**src/rtl/ddr3_wr_pkg.sv**
```systemverilog
// Shared constants, state encoding and burst-sizing helper for the DDR3 frame writer.
package ddr3_wr_pkg;

  localparam int BEAT_W       = 128;
  localparam int PIX_W        = 32;
  localparam int PIX_PER_BEAT = 4;

  typedef enum logic [1:0] {
    IDLE,
    FILL,
    BURST,
    DONE
  } wr_state_e;

  // Size of the next burst: the configured maximum, or whatever is left of the frame.
  function automatic int unsigned min_burst(input int unsigned remaining,
                                            input int unsigned max_len);
    return (remaining < max_len) ? remaining : max_len;
  endfunction

endpackage

```
**src/rtl/ddr3_wr_fifo.sv**
```systemverilog
// First-word-fall-through beat FIFO with level output; depth need not be a power of two.
module ddr3_wr_fifo
  import ddr3_wr_pkg::*;
#(
  parameter int DEPTH = 16,
  parameter int LVL_W = $clog2(DEPTH + 1)
) (
  input  logic              clk,
  input  logic              reset_n,
  input  logic              push,
  input  logic [BEAT_W-1:0] din,
  input  logic              pop,
  output logic [BEAT_W-1:0] dout,
  output logic              full,
  output logic              empty,
  output logic [LVL_W-1:0]  level
);

  localparam int PTR_W = (DEPTH > 1) ? $clog2(DEPTH) : 1;

  logic [BEAT_W-1:0] mem_q [DEPTH];
  logic [PTR_W-1:0]  wr_ptr_q, wr_ptr_d;
  logic [PTR_W-1:0]  rd_ptr_q, rd_ptr_d;
  logic [LVL_W-1:0]  level_q, level_d;
  logic              do_push, do_pop;

  function automatic logic [PTR_W-1:0] ptr_inc(input logic [PTR_W-1:0] p);
    return (p == PTR_W'(DEPTH - 1)) ? '0 : p + PTR_W'(1);
  endfunction

  assign full    = (level_q == LVL_W'(DEPTH));
  assign empty   = (level_q == '0);
  assign level   = level_q;
  assign dout    = mem_q[rd_ptr_q];
  assign do_push = push && !full;
  assign do_pop  = pop && !empty;

  always_comb begin
    wr_ptr_d = wr_ptr_q;
    rd_ptr_d = rd_ptr_q;
    level_d  = level_q;
    if (do_push) wr_ptr_d = ptr_inc(wr_ptr_q);
    if (do_pop)  rd_ptr_d = ptr_inc(rd_ptr_q);
    case ({do_push, do_pop})
      2'b10:   level_d = level_q + LVL_W'(1);
      2'b01:   level_d = level_q - LVL_W'(1);
      default: level_d = level_q;
    endcase
  end

  always_ff @(posedge clk or negedge reset_n) begin
    if (!reset_n) begin
      wr_ptr_q <= '0;
      rd_ptr_q <= '0;
      level_q  <= '0;
    end else begin
      wr_ptr_q <= wr_ptr_d;
      rd_ptr_q <= rd_ptr_d;
      level_q  <= level_d;
    end
  end

  // Storage carries no reset; empty/level gate every read of stale entries.
  always_ff @(posedge clk) begin
    if (do_push) mem_q[wr_ptr_q] <= din;
  end

endmodule

```
**src/rtl/ddr3_frame_writer.sv**
```systemverilog
// Packs a 32-bit pixel stream into 128-bit beats and writes one frame to DDR3 via Avalon-MM bursts.
// Optional stall_count output is enabled with the macro DDR3_WR_STALL_CNT_EN.
module ddr3_frame_writer
  import ddr3_wr_pkg::*;
#(
  parameter int IMAGE_WIDTH  = 640,
  parameter int IMAGE_HEIGHT = 480,
  parameter int BURST_LEN    = 8,
  parameter int ADDR_W       = 26
) (
  input  logic              clk,
  input  logic              reset_n,
  input  logic              start,
  input  logic [ADDR_W-1:0] base_addr,
  input  logic              pix_valid,
  input  logic [PIX_W-1:0]  pix_data,
  output logic              pix_ready,
  input  logic              ddr3_avl_ready,
  output logic              ddr3_avl_write_req,
  output logic              ddr3_avl_burstbegin,
  output logic [3:0]        ddr3_avl_size,
  output logic [ADDR_W-1:0] ddr3_avl_addr,
  output logic [BEAT_W-1:0] ddr3_avl_write_data,
  output logic [15:0]       ddr3_avl_be,
  output logic              busy,
`ifdef DDR3_WR_STALL_CNT_EN
  output logic [31:0]       stall_count,
`endif
  output logic              frame_done
);

  localparam int TOTAL_BEATS = IMAGE_WIDTH * IMAGE_HEIGHT / PIX_PER_BEAT;
  localparam int TOTAL_PIX   = TOTAL_BEATS * PIX_PER_BEAT;
  localparam int FIFO_DEPTH  = 2 * BURST_LEN;
  localparam int LVL_W       = $clog2(FIFO_DEPTH + 1);
  localparam int BEAT_CNT_W  = $clog2(TOTAL_BEATS + 1);
  localparam int PIX_CNT_W   = $clog2(TOTAL_PIX + 1);
  localparam int PACK_W      = PIX_W * (PIX_PER_BEAT - 1);

  wr_state_e              state_q, state_d;
  logic [ADDR_W-1:0]      wr_addr_q, wr_addr_d;
  logic [BEAT_CNT_W-1:0]  beats_issued_q, beats_issued_d;
  logic [PIX_CNT_W-1:0]   pix_cnt_q, pix_cnt_d;
  logic [PACK_W-1:0]      pack_q, pack_d;
  logic [1:0]             lane_q, lane_d;
  logic [3:0]             size_q, size_d;
  logic [ADDR_W-1:0]      addr_q, addr_d;
  logic                   first_q, first_d;
  logic [3:0]             beat_cnt_q, beat_cnt_d;

  logic                   fifo_push, fifo_pop, fifo_full, fifo_empty;
  logic [BEAT_W-1:0]      fifo_dout;
  logic [LVL_W-1:0]       fifo_level;
  logic [BEAT_CNT_W-1:0]  remaining;
  logic [3:0]             burst;
  logic                   pix_fire, write_req, beat_acc;

  ddr3_wr_fifo #(
    .DEPTH (FIFO_DEPTH),
    .LVL_W (LVL_W)
  ) u_fifo (
    .clk     (clk),
    .reset_n (reset_n),
    .push    (fifo_push),
    .din     ({pix_data, pack_q}),
    .pop     (fifo_pop),
    .dout    (fifo_dout),
    .full    (fifo_full),
    .empty   (fifo_empty),
    .level   (fifo_level)
  );

  // Handshakes: a pixel transfers on pix_valid && pix_ready; a beat transfers on
  // write_req && ddr3_avl_ready. Neither side may retract or alter a pending offer.
  assign busy      = (state_q != IDLE);
  assign pix_ready = busy && !fifo_full && (pix_cnt_q < PIX_CNT_W'(TOTAL_PIX));
  assign pix_fire  = pix_valid && pix_ready;
  assign fifo_push = pix_fire && (lane_q == 2'd3);
  assign write_req = (state_q == BURST);
  assign beat_acc  = write_req && ddr3_avl_ready;
  assign fifo_pop  = beat_acc;
  assign remaining = BEAT_CNT_W'(TOTAL_BEATS) - beats_issued_q;
  assign burst     = 4'(min_burst(32'(remaining), 32'(BURST_LEN)));

  always_comb begin
    state_d        = state_q;
    wr_addr_d      = wr_addr_q;
    beats_issued_d = beats_issued_q;
    pix_cnt_d      = pix_cnt_q;
    pack_d         = pack_q;
    lane_d         = lane_q;
    size_d         = size_q;
    addr_d         = addr_q;
    first_d        = first_q;
    beat_cnt_d     = beat_cnt_q;

    // Shifting in from the top leaves the oldest pixel in the low lane once three are held.
    if (pix_fire) begin
      pix_cnt_d = pix_cnt_q + PIX_CNT_W'(1);
      lane_d    = lane_q + 2'd1;
      pack_d    = {pix_data, pack_q[PACK_W-1:PIX_W]};
    end

    case (state_q)
      IDLE: begin
        if (start) begin
          wr_addr_d      = base_addr;
          beats_issued_d = '0;
          pix_cnt_d      = '0;
          lane_d         = '0;
          state_d        = FILL;
        end
      end
      FILL: begin
        if (32'(fifo_level) >= 32'(burst)) begin
          size_d     = burst;
          addr_d     = wr_addr_q;
          first_d    = 1'b1;
          beat_cnt_d = '0;
          state_d    = BURST;
        end
      end
      BURST: begin
        if (beat_acc) begin
          first_d    = 1'b0;
          beat_cnt_d = beat_cnt_q + 4'd1;
          if (beat_cnt_q == size_q - 4'd1) begin
            wr_addr_d      = wr_addr_q + ADDR_W'(size_q);
            beats_issued_d = beats_issued_q + BEAT_CNT_W'(size_q);
            state_d        = (beats_issued_d == BEAT_CNT_W'(TOTAL_BEATS)) ? DONE : FILL;
          end
        end
      end
      DONE: begin
        state_d = IDLE;
      end
      default: state_d = IDLE;
    endcase
  end

  always_ff @(posedge clk or negedge reset_n) begin
    if (!reset_n) begin
      state_q        <= IDLE;
      wr_addr_q      <= '0;
      beats_issued_q <= '0;
      pix_cnt_q      <= '0;
      pack_q         <= '0;
      lane_q         <= '0;
      size_q         <= '0;
      addr_q         <= '0;
      first_q        <= 1'b0;
      beat_cnt_q     <= '0;
    end else begin
      state_q        <= state_d;
      wr_addr_q      <= wr_addr_d;
      beats_issued_q <= beats_issued_d;
      pix_cnt_q      <= pix_cnt_d;
      pack_q         <= pack_d;
      lane_q         <= lane_d;
      size_q         <= size_d;
      addr_q         <= addr_d;
      first_q        <= first_d;
      beat_cnt_q     <= beat_cnt_d;
    end
  end

  assign ddr3_avl_write_req  = write_req;
  assign ddr3_avl_burstbegin = write_req && first_q;
  assign ddr3_avl_size       = size_q;
  assign ddr3_avl_addr       = addr_q;
  assign ddr3_avl_write_data = (write_req && !fifo_empty) ? fifo_dout : '0;
  assign ddr3_avl_be         = 16'hFFFF;
  assign frame_done          = (state_q == DONE);

`ifdef DDR3_WR_STALL_CNT_EN
  logic [31:0] stall_cnt_q, stall_cnt_d;

  always_comb begin
    stall_cnt_d = stall_cnt_q;
    if (state_q == IDLE && start) begin
      stall_cnt_d = '0;
    end else if (write_req && !ddr3_avl_ready && (stall_cnt_q != 32'hFFFF_FFFF)) begin
      stall_cnt_d = stall_cnt_q + 32'd1;
    end
  end

  always_ff @(posedge clk or negedge reset_n) begin
    if (!reset_n) stall_cnt_q <= '0;
    else          stall_cnt_q <= stall_cnt_d;
  end

  assign stall_count = stall_cnt_q;
`endif

endmodule

```
**config.mk**
```make
export PLATFORM = asap7
export DESIGN_NAME = ddr3_frame_writer
export DESIGN_NICKNAME = d
export VERILOG_FILES = /design/src/rtl/ddr3_wr_pkg.sv /design/src/rtl/ddr3_wr_fifo.sv /design/src/rtl/ddr3_frame_writer.sv
export SDC_FILE = /design/constraint.sdc
export NUM_CORES = 2
export LEC_CHECK = 0
export BUFFER_PORTS_ARGS = -buffer_cell BUFx2_ASAP7_75t_R
export CORE_MARGIN = 1
export CORE_UTILIZATION = 33
export CORNER = TC
export CTS_CLUSTER_DIAMETER = 8
export CTS_CLUSTER_SIZE = 30
export DETAILED_ROUTE_END_ITERATION = 10
export GPL_TIMING_DRIVEN = 1
export SLEW_MARGIN = 25
export SYNTH_ARGS = -nofsm -noshare
export SYNTH_HDL_FRONTEND = slang
export SYNTH_SLANG_ARGS = --single-unit
```
**constraint.sdc**
```tcl
# times in ps, capacitances in fF
create_clock -name clk -period 745 [get_ports clk]
set_input_delay 74.5 -clock clk [delete_from_list [all_inputs] [get_ports clk]]
set_output_delay 74.5 -clock clk [all_outputs]
set_load 2 [all_outputs]
```
Yosys cells after proc, flatten, opt, wreduce, memory -nomap -nowiden
Memories as Yosys holds them, arrays and structs flattened.
Cells that the tools add are included.

cells by class
  muxes and demuxes = 33
  $lt $le $gt $ge = 3
  reduce and logical (&&, ||, !) cells = 21
  $add $sub $neg = 11
  equality and inequality tests = 15

operators with widths
  cell                    number
  $mux 128                1
  $mux 26                 3
  $mux 19                 3
  $pmux 26 s2             1
  $mux 17                 3
  $pmux 17 s2             1
  $add 26x4->26           1
  $mux 4                  5
  $add 19x1->19 const B   1
  $lt 19x19->1 const B    1
  $add 17x4->17           1
  $eq 17x17->1 const B    1
  $lt 17x4->1 const B     1
  $sub 17x17->17 const A  1
  $mux 2                  8
  $add 4x1->4 const B     3
  $pmux 5 s2              1
  $logic_and 1x1->1       9
  $eq 2x2->1 const B      4
  $eq 4x4->1 const B      2
  $pmux 2 s4              1
  $pmux 4 s2              1
  $reduce_and 4->1        2
  $reduce_bool 2->1       4
  17 further kinds        24

storage, ports and cells
  output and inout bits = 179
  flip-flop bits (word level) = 210
  memory bits (writable) = 2048
  memories = 1
  input bits = 63

memory list
  name          words  width  rd ports  clocked after Yosys merged registers in  wr ports  RTL line            text
  u_fifo.mem_q  16     128    1         0                                        1         ddr3_wr_fifo.sv:21  logic [BEAT_W-1:0] mem_q [DEPTH];

Depth between registers and ports, before layout
  word-level depth = 9
  depth in mapped cells = 15
  mapped depth without buffers = 13

By module
From an unflattened synthesis, not the netlist that was laid out.

second synthesis, totals
  cell total of the unflattened synthesis = 11568
  area total of the unflattened synthesis = 1501.667 um^2

modules (own cells, without submodules)
  module             area each (um^2)  sequential area each (um^2)  cells an instance  times used
  ddr3_wr_fifo       1338.065          602.125                      10367              1
  ddr3_frame_writer  163.602           74.679                       1201               1

Least setup slack after synthesis
OpenSTA, ideal clock, no wires.

  path type = register to register
  from = register size_q[1], in the netlist ddr3_avl_size[1]
  to = register wr_addr_q[18]
  path slack = 229.3 ps
  arrival time = 487.8 ps
  library setup time = 27.9 ps
  path buffers = 0
  period minus slack after synthesis = 515.7 ps
  cell stages (with the launch flop) = 14
  path through = DFFASRHQNx1 -> INVx1 -> FAx1 -> INVx1 -> FAx1 -> INVx1 -> FAx1 -> OR5x1 -> OR5x1 -> OR2x2 -> OR3x1 -> OR3x1 -> AO21x1 -> AOI22x1

between the ends
  word-level cells in the longest chain between the ends = 4
  elaborated cells on any way between the ends = 8
  classes of those cells = add/sub: 2; eq/ne: 2; mux: 3; reduce/logical: 1

ends and longest elaborated chain
  what                                             RTL line                                            text
  from (decl)                                      ddr3_frame_writer.sv:46                             logic [3:0] size_q, size_d;
  from (signal assigned)                           ddr3_frame_writer.sv:160                            size_q <= size_d;
  $add 26x4->26 or $sub 4x1->4 (tied branches)     ddr3_frame_writer.sv:128, ddr3_frame_writer.sv:127
  $mux 26 or $eq 4x4->1 (tied branches)            ddr3_frame_writer.sv:127                            if (beat_cnt_q == size_q - 4'd1) begin
  $mux 26 or $ne 2x1->1 (tied branches)            --
  $pmux 26 s2 or $reduce_and 4->1 (tied branches)  --
  to (signal assigned)                             ddr3_frame_writer.sv:155                            wr_addr_q <= wr_addr_d;
  to (decl)                                        ddr3_frame_writer.sv:41                             logic [ADDR_W-1:0] wr_addr_q, wr_addr_d;

Parallel ways exist; a longest one is shown, timed or not. The select of a mux whose other input is x is not followed.
A chain may end at the register's enable or synchronous reset.

Worst setup path after layout
  from = register u_fifo.rd_ptr_q[1]
  to = output ddr3_avl_write_data[57]

between the ends
  word-level cells in the longest chain between the ends = 2

ends and longest elaborated chain
  what                    RTL line                  text
  from (decl)             ddr3_wr_fifo.sv:23        logic [PTR_W-1:0] rd_ptr_q, rd_ptr_d;
  from (signal assigned)  ddr3_wr_fifo.sv:58        rd_ptr_q <= rd_ptr_d;
  $mem_v2 16x128          --
  $mux 128                ddr3_frame_writer.sv:171  assign ddr3_avl_write_data = (write_req && !fifo_empty) ? fifo_dout : '0;
  to (decl)               ddr3_frame_writer.sv:23   output logic [BEAT_W-1:0] ddr3_avl_write_data,

No other way between the ends.

==> impl_metrics.env <==
export IMPL_vias=110000
export IMPL_row_count=256
export IMPL_arrival_ps=619
export IMPL_rsz0062_at_grt="no"
export IMPL_crit_slowest_cell="DFFASRHQNx1"
export IMPL_numCtsBuffers=147
export IMPL_ir_drop_v=0.00530
export IMPL_cp_end_kind="output port"
export IMPL_grt_pass1_wl_um=59900
export IMPL_syn_area_sq_um=1590
export IMPL_r2r_end="u_fifo.mem_q[9][31]$_DFFE_PP_"
export IMPL_viasPerCell=8.52
export IMPL_reg2reg_setup_slack_ps=129
export IMPL_cts_max_path_buffers=4
export IMPL_ys_warn_count=1
export IMPL_synthFlopType="DFFHQNx1"
export IMPL_register_area_sq_um=677
export IMPL_failed_checks="max-slew violations"
export IMPL_dp_hpwl_um=24300
export IMPL_ios=242
export IMPL_cp_start_kind="register"
export IMPL_drt_pre_antenna_iters=5
export IMPL_hold_viol_final=0
export IMPL_grtUsageTotal_pct=9.39
export IMPL_first_iter_violations=2321
export IMPL_total_power_w=0.0155
export IMPL_yosysSeqAreaShare_pct=42.6
export IMPL_avgSynthCellArea_sq_um=0.130
export IMPL_rr_startpoint="state_q[1]$_DFFE_PN0P_"
export IMPL_crit_path_max_incr_delay_ps=100
export IMPL_die_y_um=71.4
export IMPL_netlist_instances=12200
export IMPL_status="finished with violations"
export IMPL_wl_um=41500
export IMPL_setup_viol=0
export IMPL_drc=0
export IMPL_critPathLaunch="u_fifo.rd_ptr_q[1]$_DFFE_PN0P_"
export IMPL_slew_headroom_pct=-0.198
export IMPL_power_density_nw_per_um2=9180
export IMPL_min_path_type="in -> reg"
export IMPL_fmax_mhz=1440
export IMPL_multiInputGateArea_sq_um=778
export IMPL_nets=12100
export IMPL_cts_tree="done"
export IMPL_yosys_area_top_type="DFFHQNx1"
export IMPL_die_w_um=71.4
export IMPL_worstMarginPinSlew_ps=321
export IMPL_dieArea_sq_um=5090
export IMPL_worstSetupPathType="reg -> out"
export IMPL_clk_pin_slew_ps=17
export IMPL_detail_route_antenna_nets=0
export IMPL_ys_ff_latch=2258
export IMPL_wl_per_cell_um=3.21
export IMPL_grt_max_degree=114
export IMPL_num_fill_cells=21700
export IMPL_port_buffers=225
export IMPL_crit_fanout=35
export IMPL_max_cap_viol_count=0
export IMPL_floorplan_initialDensity_pct=33.1
export IMPL_dp_cells=12400
export IMPL_cp_common_cell="BUFx16f"
export IMPL_clock_sinks=2258
export IMPL_instances_no_fill=12900
export IMPL_clock_root_buffer="BUFx16f"
export IMPL_htreeDepth=4
export IMPL_synth_async_reset_ratio_pct=9.30
export IMPL_skew_ps=15.7
export IMPL_r2r_cells=10
export IMPL_endpoint="ddr3_avl_write_data[57]"
export IMPL_path_cells="INVx4 -> BUFx16f -> BUFx16f -> BUFx16f -> BUFx6f -> OA211x2 -> OR3x1 -> OA211x2 -> OA21x2 -> BUFx2"
export IMPL_synth_top_area_share_pct=37.6
export IMPL_num_antenna_cells=0
export IMPL_critPathRequiredTime_ps=671
export IMPL_ys_top_cells_by_area="DFFHQNx1 (38%), AOI21x1 (9.8%), AND2x2 (6.2%), OA21x2 (5.9%), AO21x1 (5.8%)"
export IMPL_drive_gt1_share_pct=31.9
export IMPL_drv_slew=5
export IMPL_fin_crit_ps=694
export IMPL_ys_types=48
export IMPL_grt_ovfl_total=0
export IMPL_leakage_nw=1700
export IMPL_tns_ps=0
export IMPL_core_sq_um=4790
export IMPL_stdcell_area_sq_um=1690
export IMPL_place_area_sq_um=1570
export IMPL_first_global_vias=95000
export IMPL_syn2layout_area_growth_pct=6.41
export IMPL_finalCritPeriodShare_pct=93.1
export IMPL_finalWeightedCongestion=0.551
export IMPL_clk_latency_ps=130
## worst max-delay path: cells and delay by family (launching register included)
kind	cells	cell delay, ps
buffers and inverters	6	203
AOI/OAI and AO/OA	3	123
DFF	1	100
and+or+nand+nor	1	31
## layout by cell type (no fill, tap or decap), types with 11 or more instances in the layout
master,instances
NAND2x1,907
XNOR2x2,16
TIEHIx1,226
OR2x2,111
INVx1,711
DFFHQNx1,2048
AND4x1,13
AND3x1,930
NOR2x1,311
AO21x1,1058
AO32x1,12
DFFASRHQNx1,210
BUFx10,27
AO22x1,13
OA211x2,681
INVx6,12
AOI21x1,1327
OR4x1,17
OAI21x1,131
BUFx3,133
BUFx16f,26
AND2x2,1121
CKINVDCx5p33,11
BUFx24,161
OA21x2,912
BUFx2,440
BUFx6f,126
OR3x1,317
## synthesized netlist by cell type (all sizes together), types with 2 or more instances
library cell and instances:
AND2 1124, AND3 933, AND4 13, AND5 8, AO21 1059, AO211 3, AO22 14, AO221 2
AO32 12, AOI21 1327, AOI211 3, AOI22 8, BUF 1294, DFFASRHQN 210, DFFHQN 2048, FA 8
INV 716, NAND2 909, NAND3 2, NOR2 312, OA21 912, OA211 681, OAI21 131, OAI22 7
OR2 111, OR3 317, OR4 17, OR5 7, XNOR2 16, XOR2 8
## per-layer routing
layer	part of all wire, %	track usage, %	routed length, um	vias up
M3	47	18.8	19700	5974
M1	-	-	-	40400
M6	0	0	0	0
M7	0	0	0	-
M2	41	23.8	17200	63300
M4	9.9	2.10	4110	431
M5	1.3	0.910	533	2
## where the power goes
part	leakage [nW]	switching (W)	total [W]	internal (W)
registers	477	0.000933	0.00583	0.00490
clock network	129	0.00157	0.00377	0.00220
logic	1090	0.00313	0.00591	0.00278
total	1700	0.00563	0.0155	0.00988
## logic make-up (layout without fill, tap and decap cells)
group                      after synthesis  after routing  share of synthesized area, %
AOI/OAI and AO/OA                     4163           4163                          27.9
xor gates and xnor gates                24             24                         0.243
adders and majority gates                8              8                         0.103
buffers and inverters                 2010           1728                          8.32
DFF                                   2258           2258                          42.6
other                                    1            226                       0.00276
and+or+nand+nor                       3753           3753                          20.8
## through the flow
stage	hold slack [ps]	utilization (%)	setup WS, ps
after global placement	51.1	32.7	173
after CTS	0.0302	35.0	19.9
after floorplan	50.1	-	229
after detailed placement	51.6	32.8	177
final	23.0	35.3	51.2
after global routing	14.6	35.3	33.5
## worst min path at each step
stage | from | end | slack (ps) | depth (start not counted)
floorplan | u_fifo.mem_q[14][56]$_DFFE_PP_ | u_fifo.mem_q[14][56]$_DFFE_PP_ | 50 | 1
global placement | u_fifo.mem_q[10][5]$_DFFE_PP_ | u_fifo.mem_q[10][5]$_DFFE_PP_ | 51 | 1
detailed placement | u_fifo.mem_q[10][12]$_DFFE_PP_ | u_fifo.mem_q[10][12]$_DFFE_PP_ | 52 | 1
CTS | base_addr[21] | wr_addr_q[21]$_DFFE_PN0P_ | 0.03 | 5
global route | pix_data[27] | u_fifo.mem_q[10][123]$_DFFE_PP_ | 15 | 4
finish | pix_data[31] | u_fifo.mem_q[15][127]$_DFFE_PP_ | 23 | 4
## state kept, by name, indices dropped and copies added, names as in the netlist, 5 cells and up
register	flops
ddr3_avl_addr	26
pack_q	96
pix_cnt_q	19
beats_issued_q	17
u_fifo.level	5
u_fifo.mem_q	2048
wr_addr_q	26
## what timing repair did
item,CTS,global route
resized for setup,0,1
hold buffers,208,0
endpoints found under the setup margin,0,16
endpoints found under the hold margin,635,0
setup buffers,0,2
## layout make-up
| type | count | area share, % |
|---|---|---|
| flip-flops and latches | 2258 | 40.1 |
| inverters | 716 | 1.86 |
| multi-input cells | 7948 | 46.1 |
| repair buffers | 749 | 4.69 |
| well taps | 770 | 1.33 |
| clock inverters | 91 | 1.30 |
| tie cells | 226 | 0.585 |
| clock buffers | 172 | 4.07 |
Power figures use the tool's default switching activity.
